==> config.mk <==
export PLATFORM = asap7
export DESIGN_NAME = uart_rx_fifo
export DESIGN_NICKNAME = d
export VERILOG_FILES = /design/src/rtl/uart_rx_fifo.sv
export SDC_FILE = /design/constraint.sdc
export NUM_CORES = 1
export LEC_CHECK = 0
export ABC_CLOCK_PERIOD_IN_PS = 360
export BUFFER_PORTS_ARGS = -buffer_cell BUFx2_ASAP7_75t_R
export CORE_MARGIN = 1
export CORE_UTILIZATION = 40
export CORNER = TC
export CTS_CLUSTER_SIZE = 30
export DETAILED_ROUTE_END_ITERATION = 12
export GPL_TIMING_DRIVEN = 0
export SLEW_MARGIN = 20
export SYNTH_ARGS = -nofsm -noshare
export SYNTH_HDL_FRONTEND = slang
export SYNTH_SLANG_ARGS = --single-unit
==> constraint.sdc <==
# times in ps, capacitances in fF
create_clock -name CLK -period 360 [get_ports CLK]
set_clock_uncertainty 20 [all_clocks]
set_input_delay 72 -clock CLK [delete_from_list [all_inputs] [get_ports CLK]]
set_output_delay 72 -clock CLK [all_outputs]
set_load 0.5 [all_outputs]
==> src/rtl/uart_rx_fifo.sv <==
// uart_rx_fifo: receive-side buffer behind a UART receiver.
// It synchronises the receiver's Data_Ready level and captures one byte per
// assertion. Each byte is acknowledged on CLR_Rec. Bytes are stored in a
// 2^DEPTH_LOG2-entry circular FIFO that a reader drains with Rd_En.
// Optional feature macro: UART_RX_PARITY_FILTER_EN. When it is defined,
// bytes that carry a parity error are acknowledged and counted, but they
// are not stored.
module uart_rx_fifo #(
  parameter int DEPTH_LOG2 = 3
) (
  input  logic                  CLK,
  input  logic                  CLR,
  input  logic [7:0]            Data_Rx,
  input  logic                  Data_Ready,
  input  logic                  parity_err,
  output logic                  CLR_Rec,
  input  logic                  Rd_En,
  output logic [7:0]            Rd_Data,
  output logic                  Empty,
  output logic                  Full,
  output logic [DEPTH_LOG2:0]   Count,
  output logic                  Overrun,
  output logic [7:0]            Err_Cnt
);

  localparam int AW    = DEPTH_LOG2;
  localparam int DEPTH = 1 << DEPTH_LOG2;

  typedef enum logic [1:0] {IDLE, CAPTURE, ACK} state_t;

  state_t      state;
  logic        rdy_m, rdy_s;
  logic [AW:0] wr_ptr, rd_ptr;
  logic [7:0]  mem [DEPTH];

  logic cap, rej, rd_fire, wr_fire, drop;

  // Flags come straight from the pointer registers; there is no path from an input
  assign Empty = (wr_ptr == rd_ptr);
  assign Full  = (wr_ptr[AW] != rd_ptr[AW]) && (wr_ptr[AW-1:0] == rd_ptr[AW-1:0]);
  assign Count = wr_ptr - rd_ptr;

  assign cap = (state == CAPTURE);

`ifdef UART_RX_PARITY_FILTER_EN
  assign rej = parity_err;
`else
  // Without the filter every byte is eligible; parity_err is deliberately ignored
  assign rej = parity_err & 1'b0;
`endif

  // A read in the CAPTURE cycle frees a slot, so a full FIFO can still accept the byte
  assign rd_fire = Rd_En && !Empty;
  assign wr_fire = cap && !rej && (!Full || Rd_En);
  assign drop    = cap && !rej && Full && !Rd_En;

  // Two-flop synchroniser for the asynchronous ready level
  always_ff @(posedge CLK) begin
    if (CLR) begin
      rdy_m <= 1'b0;
      rdy_s <= 1'b0;
    end else begin
      rdy_m <= Data_Ready;
      rdy_s <= rdy_m;
    end
  end

  // Handshake FSM: capture once per ready level, then hold ack until ready drops
  always_ff @(posedge CLK) begin
    if (CLR) begin
      state   <= IDLE;
      CLR_Rec <= 1'b0;
    end else begin
      case (state)
        IDLE: begin
          CLR_Rec <= 1'b0;
          if (rdy_s) state <= CAPTURE;
        end
        CAPTURE: begin
          CLR_Rec <= 1'b1;
          state   <= ACK;
        end
        ACK: begin
          if (!rdy_s) begin
            CLR_Rec <= 1'b0;
            state   <= IDLE;
          end
        end
        default: begin
          CLR_Rec <= 1'b0;
          state   <= IDLE;
        end
      endcase
    end
  end

  // Storage array; CLR leaves the contents alone
  always_ff @(posedge CLK) begin
    if (wr_fire) mem[wr_ptr[AW-1:0]] <= Data_Rx;
  end

  // Pointers, read data and the sticky overrun flag.
  // A read in the same cycle as a write sees the old entry, with no bypass.
  always_ff @(posedge CLK) begin
    if (CLR) begin
      wr_ptr  <= '0;
      rd_ptr  <= '0;
      Rd_Data <= 8'h00;
      Overrun <= 1'b0;
    end else begin
      if (wr_fire) wr_ptr <= wr_ptr + 1'b1;
      if (rd_fire) begin
        Rd_Data <= mem[rd_ptr[AW-1:0]];
        rd_ptr  <= rd_ptr + 1'b1;
      end
      if (drop) Overrun <= 1'b1;
    end
  end

`ifdef UART_RX_PARITY_FILTER_EN
  // Count parity-rejected bytes; the counter saturates at 255
  always_ff @(posedge CLK) begin
    if (CLR)                            Err_Cnt <= 8'h00;
    else if (cap && rej && Err_Cnt != 8'hFF) Err_Cnt <= Err_Cnt + 8'h01;
  end
`else
  assign Err_Cnt = 8'h00;
`endif

endmodule

# Word level (Yosys, flattened, before mapping)
# Memories as Yosys holds them, arrays and structs flattened. A register that Yosys moved wholly into a read port is not among the register bits.
# Index checks and enable logic that the tools add are counted.
[totals]
reg_bits = 14
mem_bits_rw = 64
input_bits = 13
output_inout_bits = 24
elab_cells = 36
n_memories = 1
[op_classes]
addsub = 3
eq_ne = 7
n_mux = 7
n_reduce_logical = 11
[memory_table]
columns = ["name", "depth", "width", "rd", "rd_ports_with_merged_regs", "wr", "line_no", "text"]
rows = [
  ["mem", 8, 8, 1, 1, 1, "34", "logic [7:0] mem [DEPTH];"],
]
[ops]
columns = ["cell", "n"]
rows = [
  ["$add 4x1->4 const B", 2],
  ["$pmux 2 s3", 1],
  ["$logic_and 1x1->1", 5],
  ["$eq 4x4->1", 1],
  ["$mux 2", 2],
  ["$ne 2x2->1 const B", 2],
  ["$sub 4x4->4", 1],
  ["$eq 3x3->1", 1],
  ["$logic_not 1->1", 3],
  ["$mux 1", 3],
  ["$eq 2x1->1 const B", 1],
  ["$eq 2x2->1 const B", 1],
  ["$logic_not 2->1", 1],
  ["$pmux 1 s2", 1],
  ["$reduce_and 2->1", 1],
  ["$logic_or 1x1->1", 1],
  ["$ne 1x1->1", 1],
]

# Depth between registers and ports, before layout
# Gate-level depths: netlist (run 1).
[logic_depth]
word_depth = 7
depth_mapped = 9
ltp_nobuf = 6

# Worst setup path before layout (run 1)
# Ideal clock, no wire load.
[synth_timing]
path_type = "reg2out"
from = "register rd_ptr[0]"
to = "output Count[3]"
arrival_ps = 247.7
required_ps = 268.0
setup_slack_ps = 20.3
path_stages_with_launch = 8
path_buffers = 2
cell_sequence = "DFFHQNx1 > BUFx6f > INVx2 > BUFx2 > AND2x2 > FAx1 > FAx1 > XNOR2x2"
[synth_between]
elab_chain_cells = 1
[synth_lines]
columns = ["element", "line_no", "text"]
rows = [
  ["start, declared", "33", "logic [AW:0] wr_ptr, rd_ptr;"],
  ["start signal, assigned", "114", "rd_ptr <= rd_ptr + 1'b1;"],
  ["$sub 4x4->4", "41", "assign Count = wr_ptr - rd_ptr;"],
  ["end, declared", "21", "output logic [DEPTH_LOG2:0] Count,"],
]
# No other way between the ends.

# Worst setup path in the final report (run 1)
# Ends and elaborated chain as after synthesis.

==> results of run 1 <==
## cells in the mapped netlist
cell | instances | share of area [%]
AND2x2 | 11 | 1.6
AND3x1 | 12 | 1.8
AND4x1 | 5 | 0.86
AND5x2 | 3 | 1.5
AO21x1 | 29 | 4.3
AO21x2 | 12 | 2.1
AOI21x1 | 1 | 0.20
BUFx12f | 2 | 0.88
BUFx2 | 19 | 2.3
BUFx3 | 7 | 1.0
BUFx6f | 9 | 2.2
DFFHQNx1 | 86 | 42
FAx1 | 2 | 0.69
INVx1 | 51 | 3.8
INVx2 | 1 | 0.098
INVx3 | 1 | 0.12
NAND2x1 | 66 | 9.7
NOR2x1 | 35 | 5.2
NOR3x1 | 1 | 0.27
OA211x2 | 32 | 6.3
OA21x2 | 34 | 5.8
OAI21x1 | 2 | 0.39
OR3x1 | 2 | 0.29
OR4x1 | 1 | 0.17
OR5x1 | 12 | 2.4
OR5x2 | 1 | 0.22
TIELOx1 | 1 | 0.074
XNOR2x1 | 3 | 0.88
XNOR2x2 | 6 | 1.6
XOR2x2 | 4 | 1.1
## state kept, by name, indices dropped and copies added, names as in the netlist, 2 cells and up
| name | cells |
|---|---|
| Rd_Data | 8 |
| mem | 64 |
| rd_ptr | 4 |
| state | 2 |
| wr_ptr | 4 |
## final cells by class
class,count,area [µm²],share of cell area [%]
flip-flops and latches,86,25.1,37.0
well taps,88,2.57,3.78
inverters,53,2.49,3.68
multi-input cells,274,28.1,41.4
clock inverters,1,0.0729,0.107
clock buffers,14,1.33,1.96
tie cells,8,0.350,0.516
plain buffers,35,4.07,6.00
repair buffers,46,3.78,5.57
## cells by family (layout without fill, tap and decap cells)
family | Yosys count | count (layout) | synth area share (%)
other | 1 | 8 | 0.0737
XOR/XNOR | 13 | 13 | 3.59
buffers and inverters | 90 | 149 | 10.4
flip-flops | 86 | 86 | 42.2
adder cells (fa/ha/maj) | 2 | 2 | 0.688
AO/OA/AOI/OAI | 110 | 110 | 19.1
AND/OR/NAND/NOR | 149 | 149 | 23.9
## worst register-to-register path: cells and delay by family, from the launching register on
family	cells	stage delay (ps)
AND/OR/NAND/NOR	3	118
flip-flops	1	56
AO/OA/AOI/OAI	1	17
XOR/XNOR	1	26
buffers and inverters	5	101
## power groups by stage
stage / combinational [mW] / sequential (mW) / clock, mW
2_1_floorplan: 0.0714 / 0.328 / 0
3_3_place_gp: 0.0878 / 0.329 / 0
3_5_place_dp: 0.0883 / 0.329 / 0
4_1_cts: 0.0945 / 0.318 / 0.155
5_1_grt: 0.0991 / 0.319 / 0.163
6_report: 0.0938 / 0.318 / 0.151
## layer usage
layer  global-route usage (%)  routed length, µm  vias up
M1                          -                  -     1589
M5                       1.93                 24        0
M7                          0                  0        -
M4                       3.04                 84       26
M3                       14.5                558      148
M2                       17.1                500     2083
M6                          0                  0        0
## how the worst max path moves through the flow
stage | end | cells past startpoint | from
finish | Count[3] | 7 | rd_ptr[0]$_SDFFE_PP0P_
global route | Count[2] | 7 | rd_ptr[0]$_SDFFE_PP0P_
CTS | Count[3] | 6 | wr_ptr[0]$_SDFFE_PP0P_
detailed placement | Count[3] | 8 | rd_ptr[0]$_SDFFE_PP0P_
global placement | Count[3] | 8 | rd_ptr[0]$_SDFFE_PP0P_
floorplan | Count[3] | 7 | rd_ptr[0]$_SDFFE_PP0P_
## stage by stage
stage | setup TNS (ps) | hold slack [ps] | instance area (µm²)
2_1_floorplan | 0 | 27.7 | 59.7
3_3_place_gp | -25.8 | 31.0 | 64.2
3_5_place_dp | -24.8 | 31.9 | 64.2
4_1_cts | -61.3 | 2.56 | 66.9
5_1_grt | -68.2 | 15.3 | 67.8
6_report | -20.3 | 19.6 | 67.8
## repair_timing
action | in CTS | in global routing
pin swaps | 5 | 7
endpoints found under the setup margin | 4 | 14
endpoints found under the hold margin | 0 | 3
resized for setup | 18 | 8
hold buffers | 0 | 2
setup buffers | 10 | 7
cloned | 0 | 0
==> metrics.md, run 1 <==
| Metric | Value |
|---|---|
| Vias in the first global route | `3,610` |
| Antenna Violating Nets Remaining | `0` |
| Cells on worst reg2reg path | `10` |
| Worst R2R End | `mem[0][5]$_DFFE_PP_` |
| Outcome | `finished, violations left` |
| Num ports | `37` |
| Sequential area share after synthesis | `42.2%` |
| RSZ-0062 raised after global routing | `true` |
| Mapped Cells | `451` |
| Syn Std Cell Area | `59.4 µm²` |
| CP peak stage delay | `55 ps` |
| CP endpoint kind | `output port` |
| Chip width | `14.2 µm` |
| Post-synthesis cell type count | `30` |
| Grt total ovfl | `0` |
| Clock transition at path regs | `24 ps` |
| Area delta synth->final | `14.3%` |
| # placed instances | `573` |
| Power Density | `8300 nW/µm²` |
| Die footprint | `201 µm²` |
| Clock Power Share | `26.9%` |
| Tmin final | `371 ps` |
| First drt pass iteration count | `4` |
| Final wirelength | `1170 µm` |
| Setup ws final | `-11.4 ps` |
| Crit path buffers/inverters | `3` |
| Vias/cell | `6.36` |
| Die height | `14.2 µm` |
| Core area | `144 µm²` |
| Commonest non-fill, non-tap cell in the layout | `DFFHQNx1` |
| Most frequent cells in the layout | `86 x DFFHQNx1, 66 x NAND2x1, 49 x INVx1` |
| Drt drc | `0` |
| # diodes | `0` |
| GPL Wtd Cong | `0.552` |
| Clock Sinks | `86` |
| Worst Path Arrival | `279 ps` |
| Slew @ Worst Pin | `83.5 ps` |
| Critical path fanouts, max | `2` |
| CTS tree | `done` |
| Most frequent cell on the critical path | `FAx1` |
| Avg Inst Size Synth | `0.132 µm²` |
| Int Power | `0.420 mW` |
| YS warnings | `1` |
| RR Startpoint | `rd_ptr[0]$_SDFFE_PP0P_` |
| Slew margin rel. | `73.9%` |
| Worst-skew pair later-pin latency | `64 ps` |
| DRT iter0 DRCs | `57` |
| Fmax | `2.69 GHz` |
| CTS root buf | `BUFx4` |
| Largest net degree at the start of global routing | `18` |
| CP Cell Sequence | `BUFx6f > INVx8 > AND2x4 > FAx1 > FAx1 > XNOR2x2 > BUFx3` |
| Data required time of the worst path | `268 ps` |
| Max Transition Viols Final | `0` |
| Switching Power | `0.142 mW` |
| Pwr Total | `0.563 mW` |
| Setup-failing EPs final | `3` |
| Wire per inst | `1.93 µm` |
| CTS Buffer Depth | `2` |
| Failing checks | `negative setup slack` |
| Port buffer count | `27` |
| GR Util All Layers | `7.51%` |
| Setup crit start kind | `register` |
| Share of post-route cells with drive strength above 1 | `39.3%` |
| Via Count | `3,846` |
| H-tree levels | `3` |
| Net count, final | `528` |
| Crit path max-delay family | `flip-flops` |
| Hold path cells | `2` |
| Final hold vios | `0` |
| Row count | `44` |
| Seq cells post-synth | `86` |
| Hold path start | `Data_Rx[2]` |
| Finished Core Util | `47.0%` |
| DP Worst Slack | `-15.9 ps` |
| CP max-delay cell | `DFFHQNx1` |
| Number of CTS-inserted buffers | `9` |
| First-pass GRT wire length | `1840 µm` |
| Type of the worst setup path | `register to output port` |
| Max-cap viol count | `0` |
| Initial Utilization | `41.1%` |
| Worst vdd ir | `1940 µV` |
| Worst hold endpoint | `mem[2][2]$_DFFE_PP_` |
| Sw frac | `25.3%` |
| Crit share post-route | `103%` |
| Filler cells | `730` |
| Half-perimeter wire length after placement | `862 µm` |
| Sequential power share | `56.4%` |
| Layout Cells excl Fill | `605` |
| Pleak | `68.6 nW` |
| Reg2Reg Setup Slack | `10 ps` |
| Min-Delay Path Class | `primary input to register` |
| Combinational fraction of design power | `16.7%` |
Note: power is estimated with default switching activity, not from simulation.
==> run 2, diff against run 1 <==
- GPL_TIMING_DRIVEN: 0 -> not set
- REMOVE_ABC_BUFFERS: not set -> 1
==> run 2 against run 1 <==
Compared with the run above: the flow still finishes with violations (negative setup slack); first-iteration DRC count is 25% higher; register-to-register slack better by 12 ps; maximum frequency shrank 1.6%; hold slack got worse by 2.0 ps; setup slack lost 5.9 ps; sequential power is essentially flat; sequential share of layout area increased by 1.6 points; core utilization down 1.9 points; clock-buffer cell count rose by 1.
==> metrics.md, run 2 (synthesized netlist as in run 1, its figures left out) <==
| Metric | Value |
|---|---|
| Failing checks | `negative setup slack` |
| Via Count | `3,863` |
| Worst vdd ir | `2280 µV` |
| Fmax | `2.65 GHz` |
| Drt drc | `0` |
| Highest metal used | `M5` |
| Initial Utilization | `41.1%` |
| Antenna Violating Nets Remaining | `0` |
| Max FFs per register | `64` |
| CTS Buffer Depth | `2` |
| RSZ-0062 raised after global routing | `true` |
| Most frequent cells in the layout | `84 x DFFHQNx1, 66 x NAND2x1, 48 x INVx1` |
| Worst hold slack | `17.6 ps` |
| Share of post-route cells with drive strength above 1 | `36.9%` |
| Net count, final | `503` |
| Core area | `144 µm²` |
| First drt pass iteration count | `2` |
| Multi-input logic area | `28.1 µm²` |
| CTS tree | `done` |
| Filler cells | `753` |
| Grt total ovfl | `0` |
| Pwr Total | `0.596 mW` |
| Critical path fanouts, max | `3` |
| Finished Core Util | `45.1%` |
| CP endpoint kind | `output port` |
| Type of the worst setup path | `register to output port` |
| Pleak | `60.9 nW` |
| Half-perimeter wire length after placement | `703 µm` |
| Largest net degree at the start of global routing | `36` |
| Clock Sinks | `86` |
| Sequential cell area | `25.1 µm²` |
| Layout Cells excl Fill | `581` |
| Setup ws final | `-17.3 ps` |
| Area delta synth->final | `9.60%` |
| Setup crit start kind | `register` |
| Slew @ Worst Pin | `138 ps` |
| Vias/cell | `6.65` |
| Crit share post-route | `105%` |
| GPL Wtd Cong | `0.552` |
| Wire per inst | `2.01 µm` |
| Die footprint | `201 µm²` |
| CTS root buf | `BUFx4` |
| CP Cell Sequence | `INVx2 > AND2x4 > FAx1 > FAx1 > XNOR2x2 > BUFx2` |
| Worst Path Arrival | `285 ps` |
| Wire length on M4 | `83 µm` |
| Commonest non-fill, non-tap cell in the layout | `DFFHQNx1` |
| Outcome | `finished, violations left` |
| Max Transition Viols Final | `0` |
| Data required time of the worst path | `268 ps` |
| Num ports | `37` |
| Setup-failing EPs final | `2` |
| H-tree levels | `3` |
| Max-cap viol count | `0` |
| Routed wl M3 | `571 µm` |
| Die height | `14.2 µm` |
| Vias in the first global route | `3,553` |
| Final wirelength | `1170 µm` |
| GR Util All Layers | `7.49%` |
| Slew margin rel. | `57.0%` |
| Row count | `44` |
| CP peak stage delay | `68 ps` |
| # diodes | `0` |
| Most frequent cell on the critical path | `FAx1` |
| Tmin final | `377 ps` |
| Worst-skew pair later-pin latency | `65 ps` |
| # placed instances | `551` |
| Port buffer count | `27` |
| Number of CTS-inserted buffers | `9` |
| First-pass GRT wire length | `1820 µm` |
| Final hold vios | `0` |
| Chip width | `14.2 µm` |
| WL M2 | `487 µm` |
| CP max-delay cell | `DFFHQNx1` |
| Min-Delay Path Class | `primary input to register` |
| DRT iter0 DRCs | `71` |
| Clock transition at path regs | `26 ps` |
| Power Density | `9160 nW/µm²` |
==> run 2: cell count changes in the layout (fill, tap and decap cells not counted), moves of 2 or more <==
cell	change
BUFx2	-16
BUFx6f	-15
BUFx3	+5
BUFx10	+3
INVx2	+3
BUFx12f	-2
DFFHQNx1	-2
DFFHQNx2	+2
==> run 2: stage by stage <==
| stage | setup slack [ps] | area (µm²) | setup TNS, ps |
|---|---|---|---|
| floorplan | -149 | 55.8 | -5605 |
| global placement | 33.4 | 61.7 | 0 |
| detailed placement | 29.8 | 61.7 | 0 |
| CTS | -17.4 | 64.7 | -31.1 |
| global route | -31.8 | 65.1 | -65.6 |
| finish | -17.3 | 65.1 | -30.2 |
==> run 2: power by group <==
part / internal, mW / switching (mW) / leakage (nW)
logic: 0.0520 / 0.0377 / 39.2
clock network: 0.0936 / 0.0945 / 2.41
registers: 0.304 / 0.0138 / 19.2
==> run 2: cell type report <==
cell class / count / share of cell area (%)
clock buffer: 15 / 2.82
multi-input combinational: 274 / 43.2
inverter: 53 / 3.70
sequential: 86 / 38.6
tap: 88 / 3.94
clock inverter: 1 / 0.112
timing repair buffer: 56 / 7.10
tie: 8 / 0.538
==> run 2: final timing paths <==
check / slack, ps / endpoint / start / cells past startpoint
setup / recovery: -17 / Count[3] / rd_ptr[0]$_SDFFE_PP0P_ / 6
hold reg to reg: 30 / rdy_s$_SDFF_PP0_ / rdy_m$_SDFF_PP0_ / 1
hold / removal: 18 / mem[6][7]$_DFFE_PP_ / Data_Rx[7] / 2
setup reg to reg: 22 / rd_ptr[2]$_SDFFE_PP0P_ / wr_ptr[0]$_SDFFE_PP0P_ / 9
==> run 2: layer usage <==
metal	global-route usage, %	vias up
M4	2.68	26
M1	-	1540
M6	0	0
M2	16.6	2148
M7	0	-
M5	1.91	0
M3	15.2	149
==> run 2: critical path, delay by kind of cell (launching register included) <==
family                     cells  cell delay [ps]
DFF                            1               68
buffers and inverters          2               35
adders and majority gates      2               55
and+or+nand+nor                1               21
xor gates and xnor gates       1               42
==> run 2: what timing repair did <==
action,in CTS,in global routing
setup endpoints to repair,4,3
resized for setup,8,3
pin swaps,2,2
setup buffers,10,2
hold endpoints to repair,0,3
hold buffers,0,2
==> run 3, diff against run 2 <==
- CORE_UTILIZATION: 40 -> 45
==> run 3 against run 2 <==
Compared with the run above: the flow still finishes with violations (negative setup slack); hold slack got worse by 0.57 ps; final cell count decreased by 0.69%; sequential power about the same; core utilization up 5.3 points; largest cell class unchanged; maximum frequency grew 2.4%; clock power rose by 18%; highest routed layer unchanged.
==> metrics.md, run 3 (synthesized netlist as in run 1, its figures left out) <==
| Metric | Value |
|---|---|
| Outcome | `finished, violations left` |
| Failing checks | `negative setup slack` |
| Sw frac | `23.5%` |
| First drt pass iteration count | `3` |
| H-tree levels | `3` |
| Finished Core Util | `50.4%` |
| Largest net degree at the start of global routing | `36` |
| Data required time of the worst path | `268 ps` |
| Worst-skew pair later-pin latency | `65 ps` |
| Max FFs per register | `64` |
| Setup-failing EPs final | `3` |
| Number of CTS-inserted buffers | `9` |
| Crit share post-route | `102%` |
| Die height | `13.5 µm` |
| Max-cap viol count | `0` |
| Pleak | `61.7 nW` |
| CTS tree | `done` |
| Critical path fanouts, max | `3` |
| Clock Sinks | `86` |
| # diodes | `0` |
| Port buffer count | `27` |
| Int Power | `0.479 mW` |
| GR Util All Layers | `7.95%` |
| Via Count | `3,898` |
| Clock transition at path regs | `26 ps` |
| Drt drc | `0` |
| Worst Path Arrival | `276 ps` |
| Worst vdd ir | `2600 µV` |
| Grt total ovfl | `0` |
| CTS root buf | `BUFx4` |
| Power Density | `9580 nW/µm²` |
| Switching Power | `0.147 mW` |
| Combinational fraction of design power | `14.0%` |
| Final wirelength | `1150 µm` |
| Area delta synth->final | `10.1%` |
| Final hold vios | `0` |
| Setup_tns | `-21.3 ps` |
| Slew @ Worst Pin | `144 ps` |
| Wire per inst | `1.99 µm` |
| Min-Delay Path Class | `primary input to register` |
| GPL Wtd Cong | `0.527` |
| CP endpoint kind | `output port` |
| Type of the worst setup path | `register to output port` |
| Filler cells | `678` |
| Clock Power Share | `35.3%` |
| Num ports | `37` |
| Vias in the first global route | `3,397` |
| Row count | `42` |
| Sequential power share | `50.7%` |
| Max Transition Viols Final | `0` |
| CTS Buffer Depth | `2` |
| Most frequent cells in the layout | `84 x DFFHQNx1, 66 x NAND2x1, 48 x INVx1` |
| First-pass GRT wire length | `1750 µm` |
| Net count, final | `503` |
| RSZ-0062 raised after global routing | `true` |
| Tmin final | `368 ps` |
| Core area | `130 µm²` |
| Setup crit start kind | `register` |
| Antenna Violating Nets Remaining | `0` |
| Die footprint | `182 µm²` |
| DP Worst Slack | `30.1 ps` |
| Chip width | `13.5 µm` |
| Vias/cell | `6.76` |
| Pwr Total | `0.626 mW` |
| Commonest non-fill, non-tap cell in the layout | `DFFHQNx1` |
| Half-perimeter wire length after placement | `696 µm` |
| Share of post-route cells with drive strength above 1 | `36.9%` |
| Initial Utilization | `45.7%` |
| Fmax | `2.71 GHz` |
| DRT iter0 DRCs | `56` |
| Slew margin rel. | `55.0%` |
| Setup ws final | `-8.47 ps` |
-- run 3: changes by cell type in the layout (fill, tap and decap cells not counted) --
cell / delta
BUFx10: -2
BUFx24: +2
BUFx2: +1
BUFx3: +1
BUFx6f: -1
INVx2: -1
-- run 3: worst paths after layout --
path,cells past startpoint,to,startpoint,slack (ps)
worst max-delay path,6,Count[3],rd_ptr[0]$_SDFFE_PP0P_,-8
worst min-delay path,2,mem[2][7]$_DFFE_PP_,Data_Rx[7],17
worst max register to register,8,Rd_Data[6]$_SDFFE_PP0P_,rd_ptr[0]$_SDFFE_PP0P_,13
worst min register to register,1,rdy_s$_SDFF_PP0_,rdy_m$_SDFF_PP0_,30
-- run 3: what timing repair did --
| item | CTS | global route |
|---|---|---|
| setup endpoints to repair | 4 | 4 |
| setup buffers | 10 | 3 |
| gates resized for setup | 9 | 5 |
| pin swaps | 2 | 2 |
| hold buffers | 0 | 2 |
| endpoints found under the hold margin | 0 | 3 |
-- run 3: metal layers --
metal / vias up / share of wire [%] / track usage [%] / wire (µm)
M7: - / 0 / 0 / 0
M6: 0 / 0 / 0 / 0
M5: 0 / 1.9 / 1.96 / 22
M4: 27 / 7.1 / 2.76 / 82
M3: 156 / 46 / 14.9 / 531
M2: 2175 / 45 / 19.3 / 514
M1: 1540 / - / - / -
-- run 3: area by class of cell --
class	instances	area, µm²	share of cell area, %
multi-input cells	274	28.1	43.0
well taps	84	2.45	3.75
repair buffers	56	4.61	7.05
inverters	53	2.42	3.70
tie cells	8	0.350	0.535
clock buffers	16	2.33	3.57
flip-flops and latches	86	25.1	38.4
-- run 3: power groups by stage --
stage	sequential (mW)	combinational, mW	clock [mW]
6_report	0.318	0.0874	0.221
5_1_grt	0.319	0.0923	0.232
4_1_cts	0.318	0.0876	0.223
3_5_place_dp	0.329	0.0831	0
3_3_place_gp	0.329	0.0826	0
2_1_floorplan	0.331	0.0637	0
-- run 3: critical path, cell delays in order (launching register included) --
cell      delay, ps
DFFHQNx1         65
INVx2            16
AND2x4           21
FAx1             21
FAx1             30
XNOR2x2          41
BUFx3            17
-- run 3: per-stage QoR --
stage	std cells	instance area, µm²	hold WS (ps)
2_1_floorplan	421	55.8	27.7
3_3_place_gp	547	61.6	31.8
3_5_place_dp	547	61.6	30.5
4_1_cts	573	65.0	1.18
5_1_grt	577	65.4	13.3
6_report	577	65.4	17.1
